===== src/rtl/timeout_controller.sv =====
// Programmable 100 ms timeout sequencer; owns reset/enable of the timebase chain.
// Optional periodic mode: define TIMEOUT_AUTO_RELOAD_EN.
package timeout_pkg;
  typedef enum logic [1:0] {
    S_IDLE  = 2'b00,
    S_RUN   = 2'b01,
    S_PAUSE = 2'b10,
    S_DONE  = 2'b11
  } tstate_t;
endpackage

module timeout_controller
  import timeout_pkg::*;
#(
  parameter int W = 8
) (
  input  logic         clk,
  input  logic         rst,
  input  logic         cmd_start,
  input  logic         cmd_pause,
  input  logic         cmd_clear,
  input  logic [W-1:0] load_val,
  input  logic         tick,
  output logic         chain_rst_n,
  output logic         chain_en,
  output logic [W-1:0] remaining,
  output logic [1:0]   state,
  output logic         busy,
  output logic         expired
);

  tstate_t st_q;
  logic    clr_c;
  logic    start_c;
  logic    pause_c;
  logic    term;

  assign clr_c   = cmd_clear;
  assign start_c = cmd_start & ~cmd_clear;
  assign pause_c = cmd_pause & ~cmd_clear & ~cmd_start;
  assign term    = tick && (remaining == W'(1));
  assign state   = st_q;

`ifdef TIMEOUT_AUTO_RELOAD_EN
  logic [W-1:0] reload_q;

  always_ff @(posedge clk) begin
    if (!rst) begin
      reload_q <= '0;
    end else if (start_c) begin
      reload_q <= load_val;
    end
  end
`endif

  always_ff @(posedge clk) begin
    if (!rst) begin
      st_q        <= S_IDLE;
      remaining   <= '0;
      chain_rst_n <= 1'b0;
      chain_en    <= 1'b0;
      busy        <= 1'b0;
      expired     <= 1'b0;
    end else begin
      expired <= 1'b0;
      unique case (1'b1)
        clr_c: begin
          st_q        <= S_IDLE;
          remaining   <= '0;
          chain_rst_n <= 1'b0;
          chain_en    <= 1'b0;
          busy        <= 1'b0;
        end
        start_c: begin
          if (load_val == '0) begin
            st_q        <= S_DONE;
            remaining   <= '0;
            expired     <= 1'b1;
            chain_rst_n <= 1'b0;
            chain_en    <= 1'b0;
            busy        <= 1'b0;
          end else begin
            st_q        <= S_RUN;
            remaining   <= load_val;
            // a retrigger from RUN/PAUSE re-phases the chain with a 1-cycle reset
            chain_rst_n <= ~busy;
            chain_en    <= 1'b1;
            busy        <= 1'b1;
          end
        end
        default: begin
          unique case (st_q)
            S_RUN: begin
              chain_rst_n <= 1'b1;
              if (term) begin
                expired <= 1'b1;
`ifdef TIMEOUT_AUTO_RELOAD_EN
                remaining <= reload_q;
                if (pause_c) begin
                  st_q     <= S_PAUSE;
                  chain_en <= 1'b0;
                end
`else
                remaining   <= '0;
                st_q        <= S_DONE;
                chain_rst_n <= 1'b0;
                chain_en    <= 1'b0;
                busy        <= 1'b0;
`endif
              end else begin
                if (tick) begin
                  remaining <= remaining - 1'b1;
                end
                if (pause_c) begin
                  st_q     <= S_PAUSE;
                  chain_en <= 1'b0;
                end
              end
            end
            S_PAUSE: begin
              if (pause_c) begin
                st_q     <= S_RUN;
                chain_en <= 1'b1;
              end
            end
            default: begin
            end
          endcase
        end
      endcase
    end
  end

endmodule


===== config.mk =====
export PLATFORM = ihp-sg13g2
export DESIGN_NAME = timeout_controller
export DESIGN_NICKNAME = d
export VERILOG_FILES = /design/src/rtl/timeout_controller.sv
export SDC_FILE = /design/constraint.sdc
export NUM_CORES = 1
export LEC_CHECK = 0
export BUFFER_PORTS_ARGS = -buffer_cell sg13g2_buf_4
export CAP_MARGIN = 15
export CORE_AREA = 18 18 81 84
export CTS_CLUSTER_DIAMETER = 200
export DETAILED_ROUTE_END_ITERATION = 10
export DIE_AREA = 0 0 99 102
export GPL_TIMING_DRIVEN = 0
export PLACE_DENSITY = 0.65
export SETUP_SLACK_MARGIN = 0.05
export SLEW_MARGIN = 10
export SYNTH_ARGS = -nofsm -noshare
export SYNTH_HDL_FRONTEND = slang
export SYNTH_SLANG_ARGS = --single-unit

===== constraint.sdc =====
create_clock -name clk -period 1.2 [get_ports clk]
set_input_delay 0.24 -clock clk [delete_from_list [all_inputs] [get_ports clk]]
set_output_delay 0.24 -clock clk [all_outputs]
set_load 0.02 [all_outputs]

===== ihp-sg13g2_excerpts/config.mk =====
# Some lines of ihp-sg13g2/config.mk
# A value set with ?= is a default, which the design's own settings replace.
export DONT_USE_CELLS += \
sg13g2_lgcp_1 \
sg13g2_sighold \
sg13g2_slgcp_1 \
sg13g2_dfrbp_2
export MIN_ROUTING_LAYER    ?= Metal2
export MAX_ROUTING_LAYER    ?= Metal5

===== ihp-sg13g2_excerpts/tech.lef =====
# Some lines of ihp-sg13g2/lef/sg13g2_tech.lef
LAYER Metal1
  TYPE ROUTING ;
  DIRECTION HORIZONTAL ;
  PITCH 0.42 ;
  WIDTH 0.16 ;
END Metal1
LAYER Metal2
  TYPE ROUTING ;
  DIRECTION VERTICAL ;
  PITCH 0.48 ;
  WIDTH 0.20 ;
END Metal2
LAYER Metal3
  TYPE ROUTING ;
  DIRECTION HORIZONTAL ;
  PITCH 0.42 ;
  WIDTH 0.20 ;
END Metal3
LAYER Metal4
  TYPE ROUTING ;
  DIRECTION VERTICAL ;
  PITCH 0.48 ;
  WIDTH 0.20 ;
END Metal4
LAYER Metal5
  TYPE ROUTING ;
  DIRECTION HORIZONTAL ;
  PITCH 0.42 ;
  WIDTH 0.20 ;
END Metal5
# Some lines of ihp-sg13g2/lef/sg13g2_stdcell.lef
SITE CoreSite
  CLASS CORE ;
  SIZE 0.48 BY 3.78 ;
END CoreSite

===== ihp-sg13g2_excerpts/setRC.tcl =====
# Some lines of ihp-sg13g2/setRC.tcl
# Resistance in kohm and capacitance in pF, per um of wire. Final timing uses extracted values instead.
set_layer_rc -layer Metal2 -resistance 2.53519E-03 -capacitance 1.69121E-04
set_layer_rc -layer Metal3 -resistance 1.54329E-03 -capacitance 1.82832E-04
set_layer_rc -layer Metal4 -resistance 6.31424E-04 -capacitance 1.66454E-04
set_layer_rc -layer Metal5 -resistance 6.84051E-04 -capacitance 8.57431E-05
set_wire_rc -signal -resistance 2.07259E-03 -capacitance 1.73072E-04
set_wire_rc -clock -resistance 2.48603E-03 -capacitance 1.44812E-04

===== ihp-sg13g2_excerpts/cells.lib =====
/* Excerpt of the cell library that the flow read, with its values unchanged. Cells: for some kinds
   of gate, the type with the most total area after synthesis of the first run. It also covers part
   of the worst setup path after synthesis of the first run. Some of that path's arcs have their
   delay table, with only the index points near the path's slews and loads. Where several tables fit
   an arc's edges, the slowest sets its delay; tables that set no delay on this path are left out.
   The other tables are samples, cut to their first index points. Everything else is left out. */
/* ihp-sg13g2/lib/sg13g2_stdcell_typ_1p20V_25C.lib */
library (sg13g2_stdcell_typ_1p20V_25C) {
  delay_model : table_lookup;
  capacitive_load_unit (1,pf);
  leakage_power_unit : "1pW";
  time_unit : "1ns";
  voltage_unit : "1V";
  nom_temperature : 25;
  nom_voltage : 1.2;
  operating_conditions (sg13g2_stdcell_typ_1p20V_25C) {
    process : 1;
    temperature : 25;
    voltage : 1.2;
  }
  power_lut_template (POWER_7x7ds1) {
    variable_1 : input_transition_time;
    variable_2 : total_output_net_capacitance;
  }
  lu_table_template (TIMING_DELAY_7x7ds1) {
    variable_1 : input_net_transition;
    variable_2 : total_output_net_capacitance;
  }
  power_lut_template (passive_POWER_7x1ds1) {
    variable_1 : input_transition_time;
  }
  cell (sg13g2_a21oi_1) {
    area : 9.072;
    cell_leakage_power : 114.477;
    pin (Y) {
      direction : "output";
      function : "!((A1*A2)+B1)";
      max_capacitance : 0.3;
      timing () {
        related_pin : "A2";
        timing_sense : negative_unate;
        timing_type : combinational;
        cell_fall (TIMING_DELAY_7x7ds1) {
          index_1 ("0.0186, 0.0966");
          index_2 ("0.001, 0.0234");
          values ( \
            "0.0437264, 0.138243", \
            "0.0725252, 0.175583" \
          );
        }
      }
      internal_power () {
        related_pin : "B1";
        rise_power (POWER_7x7ds1) {
          index_1 ("0.0186, 0.0966, 0.174");
          index_2 ("0.001, 0.0234, 0.039");
          values ( \
            "0.00220478, 0.00264468, 0.0026041", \
            "0.00214634, 0.00240001, 0.00244723", \
            "0.00229774, 0.00232475, 0.00238325" \
          );
        }
      }
    }
    pin (A1) {
      direction : "input";
      capacitance : 0.00301392;
    }
    pin (A2) {
      direction : "input";
      capacitance : 0.00304949;
    }
    pin (B1) {
      direction : "input";
      capacitance : 0.00287829;
    }
  }
  cell (sg13g2_dfrbpq_1) {
    area : 48.9888;
    cell_leakage_power : 510.516;
    pin (Q) {
      direction : "output";
      function : "IQ";
      max_capacitance : 0.3;
      timing () {
        related_pin : "CLK";
        timing_sense : non_unate;
        timing_type : rising_edge;
        cell_fall (TIMING_DELAY_7x7ds1) {
          index_1 ("0.0186, 0.0966");
          index_2 ("0.0234, 0.039");
          values ( \
            "0.209118, 0.243731", \
            "0.246853, 0.281603" \
          );
        }
      }
    }
    pin (CLK) {
      direction : "input";
      capacitance : 0.00276968;
      internal_power () {
        rise_power (passive_POWER_7x1ds1) {
          index_1 ("0.0186, 0.0966, 0.174");
          values ( \
            "0.0110468, 0.0106605, 0.0106869" \
          );
        }
      }
    }
    pin (D) {
      direction : "input";
      capacitance : 0.00141962;
    }
    pin (RESET_B) {
      direction : "input";
      capacitance : 0.00508666;
    }
    ff (IQ,IQN) {
      clear : "RESET_B'";
      clocked_on : "CLK";
      next_state : "D";
    }
  }
  cell (sg13g2_nand2b_2) {
    area : 14.5152;
    pin (Y) {
      direction : "output";
      function : "!(!A_N*B)";
      max_capacitance : 0.6;
      timing () {
        related_pin : "A_N";
        timing_sense : positive_unate;
        timing_type : combinational;
        cell_fall (TIMING_DELAY_7x7ds1) {
          index_1 ("0.0966, 0.174");
          index_2 ("0.001, 0.0468");
          values ( \
            "0.122387, 0.226631", \
            "0.148539, 0.254066" \
          );
        }
      }
    }
    pin (A_N) {
      direction : "input";
      capacitance : 0.00219968;
    }
    pin (B) {
      direction : "input";
      capacitance : 0.00561566;
    }
  }
  cell (sg13g2_nor2b_1) {
    area : 9.072;
    cell_leakage_power : 130.258;
    pin (Y) {
      direction : "output";
      function : "!(A+!B_N)";
      max_capacitance : 0.3;
    }
    pin (A) {
      direction : "input";
      capacitance : 0.00292348;
    }
    pin (B_N) {
      direction : "input";
      capacitance : 0.00226593;
    }
  }
  cell (sg13g2_nor4_2) {
    area : 21.7728;
    pin (Y) {
      direction : "output";
      function : "!(A+B+C+D)";
      max_capacitance : 0.6;
      timing () {
        related_pin : "B";
        timing_sense : negative_unate;
        timing_type : combinational;
        cell_rise (TIMING_DELAY_7x7ds1) {
          index_1 ("0.0186, 0.0966");
          index_2 ("0.001, 0.0468, 0.078");
          values ( \
            "0.106402, 0.381209, 0.565723", \
            "0.131772, 0.407908, 0.592791" \
          );
        }
      }
    }
    pin (A) {
      direction : "input";
      capacitance : 0.00575888;
    }
    pin (B) {
      direction : "input";
      capacitance : 0.00571716;
    }
    pin (C) {
      direction : "input";
      capacitance : 0.00567206;
    }
    pin (D) {
      direction : "input";
      capacitance : 0.00553397;
    }
  }
  cell (sg13g2_o21ai_1) {
    area : 9.072;
    cell_leakage_power : 126.64;
    pin (Y) {
      direction : "output";
      function : "!((A1+A2)*B1)";
      max_capacitance : 0.3;
    }
    pin (A1) {
      direction : "input";
      capacitance : 0.00337155;
    }
    pin (A2) {
      direction : "input";
      capacitance : 0.0033406;
    }
    pin (B1) {
      direction : "input";
      capacitance : 0.00320963;
    }
  }
  cell (sg13g2_xnor2_1) {
    area : 14.5152;
    pin (Y) {
      direction : "output";
      function : "!(A^B)";
      max_capacitance : 0.3;
      timing () {
        related_pin : "B";
        timing_sense : positive_unate;
        timing_type : combinational;
        when : "A";
        cell_rise (TIMING_DELAY_7x7ds1) {
          index_1 ("0.0186, 0.0966");
          index_2 ("0.001, 0.0234, 0.039");
          values ( \
            "0.0680719, 0.134896, 0.177704", \
            "0.100331, 0.168662, 0.211868" \
          );
        }
      }
    }
    pin (A) {
      direction : "input";
      capacitance : 0.00562179;
    }
    pin (B) {
      direction : "input";
      capacitance : 0.00508831;
    }
  }
}

* Cells and area after synthesis of the first run, for the excerpt's cell types
** Instances and area
- dfrbpq_1 :: number 14, area 685.8 um^2
- a21oi_1 :: number 11, area 99.8 um^2
- o21ai_1 :: number 10, area 90.7 um^2
- nor2b_1 :: number 7, area 63.5 um^2
- xnor2_1 :: number 4, area 58.1 um^2
- nor4_2 :: number 2, area 43.5 um^2
- nand2b_2 :: number 1, area 14.5 um^2
- other types (21) :: number 55, area 547.9 um^2
- all cells :: number 104, area 1603.9 um^2

* Worst setup path after synthesis of the first run, arc by arc
No wires, ideal clock.
** Launch
- Path kind :: register -> register
- Launch clock arrival :: 0.0000 ns
** Arc by arc
- dfrbpq_1 :: arc CLK to Q, edges rise to fall, input transition 0.0000 ns, fanout 7, load 0.0352 pF, cell delay 0.2262 ns
- nand2b_2 :: arc A_N to Y, edges fall to fall, input transition 0.1137 ns, fanout 5, load 0.0205 pF, cell delay 0.1726 ns
- nor4_2 :: arc B to Y, edges fall to rise, input transition 0.0952 ns, fanout 2, load 0.0078 pF, cell delay 0.1725 ns
- nor2b_2 :: arc B_N to Y, edges rise to rise, input transition 0.1320 ns, fanout 3, load 0.0107 pF, cell delay 0.1568 ns
- xnor2_1 :: arc B to Y, edges rise to rise, input transition 0.0777 ns, fanout 1, load 0.0031 pF, cell delay 0.0989 ns
- a21oi_1 :: arc A2 to Y, edges rise to fall, input transition 0.0686 ns, fanout 1, load 0.0014 pF, cell delay 0.0641 ns
** End of the path
- Arrival :: 0.8912 ns
- Data required time :: 1.0767 ns
- Path slack :: 0.1855 ns

==> impl_summary.md, run 1 <==
Critical path
The type of destination of the critical path is a flop. The number of buffer and inverter stages on the critical path is 0. In this run the worst path has a maximum fanout of 7. The critical path required time is 1.26 ns. The critical path goes through nand2b_2 > nor3_2 > nor2b_1 > xnor2_1 > a21oi_1. In this design, the stage delay of the slowest critical-path cell is 0.28 ns. On the critical path, the stage with the largest delay is an instance of sg13g2_dfrbpq_1. The kind of cell with the highest combined delay along the critical path is simple AND/OR/NAND/NOR gates.

The critical path is of the flop to flop type. STA puts the critical path data arrival time at 1.16 ns. The sort of element at the start of the critical path is a flop.

Power
The proportion of total power due to net switching is 19.7%. The static leakage is 125 nW. The maximum VDD drop is 0.00324 V.

In this run the power density over the cells is 449 mW/mm^2. The sequential share of power is 68.2%. The internal power is 784 uW. The share of total power dissipated in combinational logic is 16.5%. Of the total power, the clock network draws 15.3%. The net load switching power is 192 uW.

Hold path
The type of the worst min-delay path is primary input to flop.

Clock tree
Clock-pin slew was measured on the worst setup and hold paths at 0.09 ns. The CTS tree is done. The number of buffers inserted during clock tree synthesis is 3. The cell chosen for the clock root is sg13g2_buf_2. The deepest level of the CTS H-tree is 1.

Clock latency on the worst-skew pair, taken at its later pin, is 0.18 ns. The total clock sinks is 14. No sink is reached through more buffers than the 2 on the longest clock path.

After clock tree synthesis, the flow added hold-fix buffers numbering 0.

Placement
Detailed placement finished with a half-perimeter wire length of 2740 um. The placed instance area is 0.00209 mm^2. During placement, the flow inserted port buffers numbering 26. The routability congestion estimate is 0.489.

Route
The routed design uses 101 um of Metal4 wire. Before antenna repair, the detailed router went through 4 iterations. In the routed design, unresolved DRC markers number 0.

The Metal2 layer wirelength in the final routing is 1880 um. Dividing the detail-routed wire length by the instance count gives 22.2 um. After detailed routing, the number of vias per cell comes to 5.65. The count of nets left with antenna violations once routing finished came out at 0. For this block, the routed nets add up to 3420 um of wire. Detailed routing placed a total of 1440 um of wire on Metal3.

For this block, the via count after detailed routing is 870. The violation count after the first detailed-route iteration is 30.

Timing
The max-fanout violation count is 0. The worst slew margin relative to its limit is 86.6%. The share of the clock period used by the worst path is 91.3%.

At the pin with the least slew margin, the transition time is 0.336 ns. Hold timing on the final database bottoms out at a slack of 0.214 ns. The final number of setup-violating endpoints is 0. Setup repair after global routing could not meet its margin everywhere.

The final count of hold timing violations is 0. The maximum clock frequency is 913 MHz. Between clock sinks in the finished design, the worst skew comes to 0.00402 ns.

The routed design could run at a clock period as short as 1.10 ns. In the final timing run, aggregate negative setup slack is 0 ns. The count of pins over their slew limit is 0.

Run status
The run finished with clean final reports.

Run
Max-cap violations in this run came to 0.

Layout
The total inserted antenna cells is 0. The net total in the final layout is 170. The end-of-flow core utilization is 54.3%. Compared with the post-synthesis result, the final layout area differs by 35.6%. Once layout is done, the placed cells without fillers occupy 0.00218 mm^2. The share of cells above drive strength 1 is 29.9%.

GRT
The overall fraction of global-route tracks in use is 4.75%. The number of antenna violations at the first check in global routing is 0. The first global-routing pass estimated 5220 um of wire. For this run the aggregate overflow at the end of global routing stands at 0. For this run, global-route usage on Metal3 was measured as 7.47%. The via count of the first global-routing pass came to 882. The fraction of Metal4 tracks used by global routing is 0%.

Entering global routing, the biggest net connects 9 pins. The most crowded layer after global routing is Metal2. The Metal2 usage is 11.9%.

Floorplan
The floorplan has 17 rows. The die covers 0.0101 mm^2. The die span in x is 99 um.

The placeable core area is 0.00401 mm^2. Across the placement rows, the number of tap cells is 0. During I/O placement, the number of pins put on the boundary was 28.

The die outline height is 102 um. The effective utilization at floorplan is 40.0%.

Synthesis
The top cell type by area accounts for 42.8% of the synthesized area. The number of different library cells used by synthesis comes to 28. Synthesis inferred 14 register bits. The fraction of the yosys area taken by sequential cells is 42.8%.

The post-synthesis instance total is 104. Sorting the synthesized cells by area gives the leading types as sg13g2_dfrbpq_1 43%, sg13g2_a21oi_1 6.2%, sg13g2_o21ai_1 5.7%. Summing every instance area after synthesis gives 0.00160 mm^2. The count of warnings emitted by yosys is 1.

The biggest area consumer among synthesized cells is sg13g2_dfrbpq_1. After synthesis, the mean cell area works out to 15.4 um^2.
-- cell families after synthesis --
kind of cell,after synthesis,share of synthesized area (%)
AO/OA/AOI/OAI,23,13.7
XOR/XNOR,4,3.62
buffers and inverters,6,3.17
flip-flops,14,42.8
multiplexers,2,2.26
other,1,0.452
AND/OR/NAND/NOR,54,34.0
-- sequential cells by signal (all words and copies together) (netlist names) --
register	cells
remaining	8
expired	1
chain_en	1
state	2
chain_rst_n	1
busy	1
-- power groups by stage --
stage	Sequential, mW	Clock [mW]	Combinational (mW)
final	0.665	0.149	0.161
after CTS	0.662	0.157	0.154
after floorplan	0.686	0	0.0749
after detailed placement	0.678	0	0.153
after global placement	0.677	0	0.150
after global routing	0.665	0.174	0.175
-- stage by stage --
| step | std cells | total power, mW | worst slack, ns |
|---|---|---|---|
| floorplan | 117 | 0.761 | 0.185 |
| global placement | 143 | 0.828 | 0.118 |
| detailed placement | 145 | 0.831 | -0.0192 |
| CTS | 148 | 0.972 | 0.0823 |
| global route | 154 | 1.01 | 0.0456 |
| finish | 154 | 0.976 | 0.105 |
-- worst paths after layout --
path	from	end	slack (ns)	depth (start not counted)
setup / recovery	state[0]	remaining[3]	0.10	5
hold reg to reg	chain_en	chain_en	0.32	2
setup reg to reg	state[0]	remaining[3]	0.10	5
hold / removal	rst	state[0]	0.21	2
-- worst reg2reg max path, stage delays in order (launching register included) --
cell and delay [ns]:
sg13g2_dfrbpq_1 0.28, sg13g2_nand2b_2 0.13, sg13g2_nor3_2 0.19, sg13g2_nor2b_1 0.18, sg13g2_xnor2_1 0.12, sg13g2_a21oi_1 0.08
-- per-layer routing --
layer / up-vias / part of all wire, %
Metal1: 463 / -
Metal2: 394 / 55
Metal3: 13 / 42
Metal4: 0 / 3.0
Metal5: - / 0
-- cell usage in the layout, fill, tap and decap left out, types with 4 or more instances in the layout --
cell and count:
sg13g2_a21oi_1 11, sg13g2_buf_1 8, sg13g2_buf_4 28, sg13g2_dfrbpq_1 8, sg13g2_dfrbpq_2 6, sg13g2_inv_1 4, sg13g2_nand2_1 7, sg13g2_nand2b_1 4
sg13g2_nand3_1 5, sg13g2_nand3b_1 4, sg13g2_nor2_1 4, sg13g2_nor2b_1 6, sg13g2_o21ai_1 10, sg13g2_or2_1 5, sg13g2_tiehi 14, sg13g2_xnor2_1 4
-- cell usage after synthesis --
master	count
sg13g2_dfrbpq_1	14
sg13g2_a21oi_1	11
sg13g2_o21ai_1	10
sg13g2_nand2_1	7
sg13g2_nor2b_1	7
sg13g2_nand3_1	5
sg13g2_or2_1	5
sg13g2_inv_1	4
sg13g2_nand2b_1	4
sg13g2_nand3b_1	4
sg13g2_nor2_1	4
sg13g2_xnor2_1	4
sg13g2_and2_1	3
sg13g2_nand4_1	3
sg13g2_buf_4	2
sg13g2_mux2_1	2
sg13g2_nor3_1	2
sg13g2_nor4_1	2
sg13g2_nor4_2	2
sg13g2_a21oi_2	1
sg13g2_a221oi_1	1
sg13g2_and3_1	1
sg13g2_nand2b_2	1
sg13g2_nor2_2	1
sg13g2_nor2b_2	1
sg13g2_nor3_2	1
sg13g2_or3_2	1
sg13g2_tiehi	1
-- layout make-up --
class / instances / area [um^2]
timing repair buffer: 34 / 435
clock buffer: 3 / 27.2
tie: 14 / 102
inverter: 4 / 21.8
buffer: 2 / 29.0
sequential: 14 / 697
multi-input combinational: 83 / 864
fill: 245 / 1830
-- timing repair --
action | CTS | global route
setup endpoints to repair | 0 | 6
hold endpoints to repair | 0 | 0
gates resized for setup | 0 | 7
setup buffers | 0 | 6
(Power assumes the default switching activity.)
==> run 2: changes to the inputs <==
Settings changed: CELL_PAD_IN_SITES_DETAIL_PLACEMENT set to 1, CELL_PAD_IN_SITES_GLOBAL_PLACEMENT set to 1, CORE_AREA 18 18 81 84 to unset, CORE_UTILIZATION set to 40, DIE_AREA 0 0 99 102 to unset, PLACE_DENSITY 0.65 to unset, PLACE_DENSITY_LB_ADDON set to 0.1.
==> run 2 against run 1 <==
Effect of this change:
- maximum frequency is 3.5% higher
- via count shrank 1.7%
- die area down 4.3%
- first-iteration DRC count grew 27%
- clock-buffer cell count is the same
- largest cell class unchanged
- largest power group unchanged
- highest routed layer unchanged
==> impl_summary.md, run 2 (synthesized netlist as in run 1, its figures left out) <==
Run status
The run finished with clean final reports.

Route
The violation count after the first detailed-route iteration is 38 (+27%). The remaining antenna violation count after routing is 0 (unchanged). The number of remaining DRC errors is 0 (unchanged). The final routed wire length divided by cell count is 24.4 um (+9.7%). The first-pass detailed-route iteration total is 4 (unchanged). The wire length after detailed routing came to 3680 um (+7.6%). The total via count in the routed design is 855 (-1.7%).

The per-cell via count in the routed design is 5.66 (+0.23%).

Layout
The net total in the final layout was 167 (-1.8%). Leaving out fill and tap cells, the most frequent cell in the layout is sg13g2_buf_4. The count of filler cells inserted in the layout came to 267 (+9.0%). The total inserted antenna cells came to 0 (unchanged). The area used by multi-input combinational logic is 864 um^2 (unchanged). Compared with the post-synthesis result, the final layout area differs by 33.8%.

The register bank with the most flops is remaining. The area occupied by registers is 689 um^2 (-1.0%). The share of cells above drive strength 1 is 27.8% (-2.1 points). The number of flip-flops under the largest register name is 8 (unchanged).

The post-layout instance count excluding filler cells was 151 (-1.9%). Leaving out fill and tap cells, the most frequent cells in the layout are 28 x sg13g2_buf_4, 14 x sg13g2_tiehi, 12 x sg13g2_dfrbpq_1. The final instance area was 0.00215 mm^2 (-1.3%).

Critical path
The number of buffer and inverter stages on the critical path came to 0 (unchanged). The class of the most critical setup path is flop to flop. The worst setup path is launched from a flop.

Broken down by cell family, the worst path's largest delay share belongs to simple AND/OR/NAND/NOR gates. The maximum fanout along the worst path is 7 (unchanged). The peak per-stage delay on the critical path is 0.27 ns (about the same). Walking the worst path, the cells encountered are nand2b_2 > nor4_2 > nor2b_2 > or2_1 > nand4_1. The largest individual stage delay along the critical path comes from the cell sg13g2_dfrbpq_1. The critical path required time is 1.25 ns (about the same).

The arrival time at the worst endpoint came to 1.11 ns (-0.05 ns). The worst setup path is captured at a flop.

GRT
The total overflow reported by the global router is 0 (unchanged). The first-pass GRT wire length was 6060 um (+16%). The number of antenna violations at the first check in global routing is 0 (unchanged). The via count of the first global-routing pass is 931 (+5.6%).

The maximum number of pins on one net before global-route repair is 9 (unchanged). The overall fraction of global-route tracks in use is 5.75% (+1.0 points).

Placement
The routability congestion estimate is 0.499 (+2.1%). The number of placed cells counting well taps is 145 (unchanged). The half-perimeter wire length after placement is 3030 um (+11%).

The placed instance area is 0.00209 mm^2 (unchanged). The count of input and output buffers is 26 (unchanged).

Timing
The final number of setup-violating endpoints was 0 (unchanged). The share of the clock period used by the worst path is 88.2% (-3.1 points). The final count of hold timing violations was 0 (unchanged). The clock period minus worst slack is 1.06 ns (-0.0371 ns). Setup repair after global routing left no endpoint under its margin. The worst slew margin relative to its limit is 86.1% (-0.51 points). The maximum clock frequency is 945 MHz (+3.5%). The count of pins over their slew limit came to 0 (unchanged). The max-fanout violation count is 0 (unchanged). The worst clock skew came to 0.00373 ns (-0.000295 ns). The transition time at the pin with the least slew margin is 0.349 ns (+0.0129 ns).

Floorplan
The placeable core area was 0.00380 mm^2 (-5.2%). The full die area is 0.00967 mm^2 (-4.3%). The number of tap cells inserted was 0 (unchanged). The die span in x was 98.3 um (-0.68%). The die outline height is 98.3 um (-3.6%). The top-level port count was 28 (unchanged). The number of rows in the core area came to 16 (-1). The effective utilization at floorplan is 42.2% (+2.2 points).

Clock tree
The later-pin clock latency in the skew report is 0.17 ns (about the same). The CTS tree is done. The largest buffer count on any clock path came to 2 (unchanged).

The cell chosen for the clock root is sg13g2_buf_2. The quantity of hold-fixing buffers added after cts is 0 (unchanged). The deepest level of the CTS H-tree came to 1 (unchanged).

The number of buffers inserted during clock tree synthesis is 3 (unchanged). The clock edge transition at the registers on the reported setup and hold paths is 0.08 ns (about the same). The total clock sinks was 14 (unchanged).

Power
The static leakage is 102 nW (-19%). The maximum VDD drop came to 0.00480 V (+48%). The total power per unit cell area came to 451 mW/mm^2 (+0.44%).

Run
The number of maximum-capacitance violations is 0 (unchanged).

Hold path
The type of the worst min-delay path is primary input to flop.
==> run 2: changes by cell type in the layout (fill, tap and decap cells not counted) <==
cell and change:
sg13g2_buf_1 -3, sg13g2_dfrbpq_1 +4, sg13g2_dfrbpq_2 -4
==> run 2: final cells by class <==
class | count | share of cell area [%]
multi-input cells | 83 | 40.2
repair buffers | 31 | 19.3
tie cells | 14 | 4.73
inverters | 4 | 1.01
plain buffers | 2 | 1.35
clock buffers | 3 | 1.27
flip-flops and latches | 14 | 32.1
==> run 2: per-layer routing <==
metal | routed length [um] | GRT usage, %
Metal5 | 0 | 0
Metal2 | 2180 | 16.0
Metal4 | 67 | 0
Metal3 | 1440 | 8.05
==> run 2: final timing paths <==
kind	startpoint	to	slack [ns]	cells past startpoint
max	state[0]	remaining[6]	0.14	5
min	rst	state[0]	0.23	2
max reg2reg	state[0]	remaining[6]	0.14	5
min reg2reg	chain_en	chain_en	0.32	2
==> run 2: power by group <==
part / internal, mW / total (mW) / switching, mW
combinational: 0.0802 / 0.159 / 0.0787
sequential: 0.649 / 0.665 / 0.0162
clock: 0.0505 / 0.143 / 0.0923
total: 0.780 / 0.967 / 0.187
==> run 2: repair_timing <==
action,in CTS,in global routing
resized for setup,0,3
setup endpoints to repair,0,8
setup buffers,0,3
==> run 2: worst register-to-register path, stage delays in order, from the launching register on <==
cell and delay [ns]:
sg13g2_dfrbpq_1 0.27, sg13g2_nand2b_2 0.13, sg13g2_nor4_2 0.17, sg13g2_nor2b_2 0.17, sg13g2_or2_1 0.10, sg13g2_nand4_1 0.09
==> run 2: stage by stage <==
step                setup TNS [ns]  power (mW)  hold WS [ns]  util [%]  setup slack [ns]
floorplan                        0       0.761         0.327         -             0.185
global placement                 0       0.829         0.297      54.6             0.100
detailed placement          -0.114       0.833         0.300      55.0           -0.0429
CTS                              0       0.971         0.222      55.7            0.0566
global route                     0        1.01         0.217      56.4            0.0429
finish                           0       0.967         0.227      56.4             0.142
==> run 3: changes to the inputs <==
--- a/config.mk
+++ b/config.mk
@@ -11,4 +11,5 @@
 export CELL_PAD_IN_SITES_GLOBAL_PLACEMENT = 1
 export CORE_UTILIZATION = 40
+export CTS_BUF_LIST = sg13g2_buf_16
 export CTS_CLUSTER_DIAMETER = 200
 export DETAILED_ROUTE_END_ITERATION = 10
==> constraint.sdc (replaced) <==
create_clock -name clk -period 1.2 [get_ports clk]
set_input_delay 0.24 -clock clk [delete_from_list [all_inputs] [get_ports clk]]
set_output_delay 0.24 -clock clk [all_outputs]
set_load 0.1 [all_outputs]
==> run 3 against run 2 <==
Effect of this change:
- clock power grew to 3.5 times the previous value
- worst setup slack lost 0.013 ns
- flip-flop and latch count is the same
- cell area grew 6.3%
- worst hold slack gained 0.062 ns
- critical path depth grew 2
- sequential power grew 2%
- largest cell class unchanged
- register-to-register slack is essentially flat
- global-route usage grew 0.46 points
==> impl_summary.md, run 3 (synthesized netlist as in run 1, its figures left out) <==
Run status
The flow ran to the end, and the final reports show no timing, DRC or antenna violations.

Layout
The signed area change from the synthesized netlist to the final layout is 42.3%. The total inserted antenna cells is 0 (unchanged). The share of cells above drive strength 1 came to 31.4% (+3.6 points). The register bank with the most flops is remaining. The number of flip-flops under the largest register name came to 8 (unchanged).

The most common cell after layout, fill and taps aside is sg13g2_buf_4. Leaving out fill and tap cells, the most frequent cells in the layout are 29 x sg13g2_buf_4, 14 x sg13g2_tiehi, 11 x sg13g2_a21oi_1. The post-layout instance count excluding filler cells is 153 (+1.3%). The end-of-flow core utilization is 60.0% (+3.6 points). The net total in the final layout is 168 (+0.60%).

Clock tree
The deepest level of the CTS H-tree is 1 (unchanged). The number of buffers inserted during clock tree synthesis is 3 (unchanged). The largest buffer count on any clock path is 2 (unchanged).

The cell chosen for the clock root is sg13g2_buf_16. TritonCTS built the clock tree. The later-pin clock latency in the skew report was 0.12 ns (-0.05 ns). The total clock sinks is 14 (unchanged). The clock edge transition at the registers on the reported setup and hold paths is 0.02 ns (-0.06 ns).

Critical path
The critical path required time is 1.21 ns (-0.04 ns). The arrival time at the worst endpoint was 1.08 ns (-0.03 ns). The worst reg-to-reg setup slack is 0.13 ns (about the same). In this run the worst setup path terminates at state[0]. The most critical setup path has its startpoint at cmd_start.

The launching point of the worst reg2reg path is state[1]. The class of the most critical setup path is primary input to flop. The type of destination of the critical path is a flop. The maximum fanout along the worst path is 8 (+1). The worst reg-to-reg path cell count is 5 (unchanged). The worst setup path is launched from a primary input. The critical register-to-register path endpoint is remaining[5].

Floorplan
The effective utilization at floorplan was 42.2% (unchanged). The die span in x is 98.3 um (unchanged). The placeable core area is 0.00380 mm^2 (unchanged). The number of rows in the core area is 16 (unchanged). The die outline height was 98.3 um (unchanged). The full die area was 0.00967 mm^2 (unchanged). The top-level port count came to 28 (unchanged). The number of tap cells inserted is 0 (unchanged).

Route
The violation count after the first detailed-route iteration is 48 (+26%). The final routed wire length divided by cell count is 25.9 um (+6.3%). The remaining antenna violation count after routing came to 0 (unchanged). The first-pass detailed-route iteration total is 6 (+2). The wire length after detailed routing came to 3960 um (+7.7%). The per-cell via count in the routed design is 5.84 (+3.1%). The total via count in the routed design came to 893 (+4.4%). The number of remaining DRC errors is 0 (unchanged).

Hold path
The type of the worst min-delay path is primary input to flop. The hold path depth came to 2 (unchanged).

GRT
The maximum number of pins on one net before global-route repair was 9 (unchanged). The total overflow reported by the global router is 0 (unchanged). The via count of the first global-routing pass is 955 (+2.6%). The first-pass GRT wire length is 6380 um (+5.4%). The number of antenna violations at the first check in global routing is 0 (unchanged). The overall fraction of global-route tracks in use came to 6.20% (+0.46 points).

Timing
The count of pins over their slew limit was 0 (unchanged). The final number of setup-violating endpoints is 0 (unchanged). The max-fanout violation count is 0 (unchanged). The share of the clock period used by the worst path is 89.3% (+1.1 points).

The final count of hold timing violations was 0 (unchanged). The worst slew margin relative to its limit is 87.8% (+1.7 points). The worst clock skew is 0.000373 ns (-0.00336 ns).

The clock period minus worst slack is 1.07 ns (+0.0128 ns). Setup repair after global routing could not meet its margin everywhere. The transition time at the pin with the least slew margin came to 0.306 ns (-0.0427 ns). The sum of negative setup slack is 0 ns (unchanged). The maximum clock frequency is 934 MHz (-1.2%). The worst hold-check slack came to 0.288 ns (+0.0615 ns).

Power
The static leakage is 95.3 nW (-6.6%). The total power per unit cell area is 614 mW/mm^2 (+36%). The maximum VDD drop is 0.0145 V (+200%).

Placement
The count of input and output buffers is 26 (unchanged). The number of placed cells counting well taps was 145 (unchanged). The routability congestion estimate is 0.474 (-4.9%). The half-perimeter wire length after placement is 3110 um (+2.6%).

Run
The number of maximum-capacitance violations is 0 (unchanged).
## run 3: changes by cell type in the layout (fill, tap and decap cells not counted), sizes merged
cell,delta
buf,+1
inv,+1
## run 3: area by class of cell
| class | instances | area (um^2) |
|---|---|---|
| repair buffers | 32 | 428 |
| clock buffers | 3 | 136 |
| flip-flops and latches | 14 | 699 |
| multi-input cells | 83 | 860 |
| clock inverters | 1 | 5.44 |
| tie cells | 14 | 102 |
| inverters | 4 | 23.6 |
| plain buffers | 2 | 29.0 |
| fillers | 263 | 1520 |
## run 3: critical path, cell delays in order
cell	delay [ns]
sg13g2_buf_4	0.06
sg13g2_buf_1	0.15
sg13g2_nor2_2	0.13
sg13g2_nand3_1	0.12
sg13g2_a21oi_2	0.13
sg13g2_mux2_1	0.18
sg13g2_and2_1	0.07
## run 3: power by group
| part | switching, mW | internal [mW] |
|---|---|---|
| sequential | 0.0169 | 0.662 |
| combinational | 0.139 | 0.0820 |
| clock | 0.136 | 0.367 |
## run 3: timing repair
action,4_1_cts,5_1_grt
setup buffers,0,4
setup endpoints to repair,0,8
resized for setup,0,1
hold endpoints to repair,0,0
hold buffers,0,0
## run 3: stage by stage
stage          instance area [um^2]  setup WS (ns)  total power [mW]
2_1_floorplan                  1710         0.0420             0.823
3_5_place_dp                   2100       -0.00236             0.899
5_1_grt                        2280         0.0195              1.45
6_report                       2280          0.129              1.40
4_1_cts                        2240         0.0893              1.41
3_3_place_gp                   2090         0.0921             0.893
## run 3: worst min-delay path by stage
stage | start | to | slack, ns
detailed placement | chain_en | chain_en | 0.31
CTS | rst | state[0] | 0.28
finish | rst | state[0] | 0.29
global placement | chain_en | chain_en | 0.29
floorplan | rst | state[0] | 0.33
global route | rst | state[0] | 0.29
## run 3: routing by layer
metal | up-vias | GRT usage, % | routed length [um]
Metal2 | 422 | 16.7 | 2190
Metal5 | - | 0 | 0
Metal4 | 0 | 0.207 | 89
Metal3 | 13 | 8.94 | 1680
Metal1 | 458 | - | -
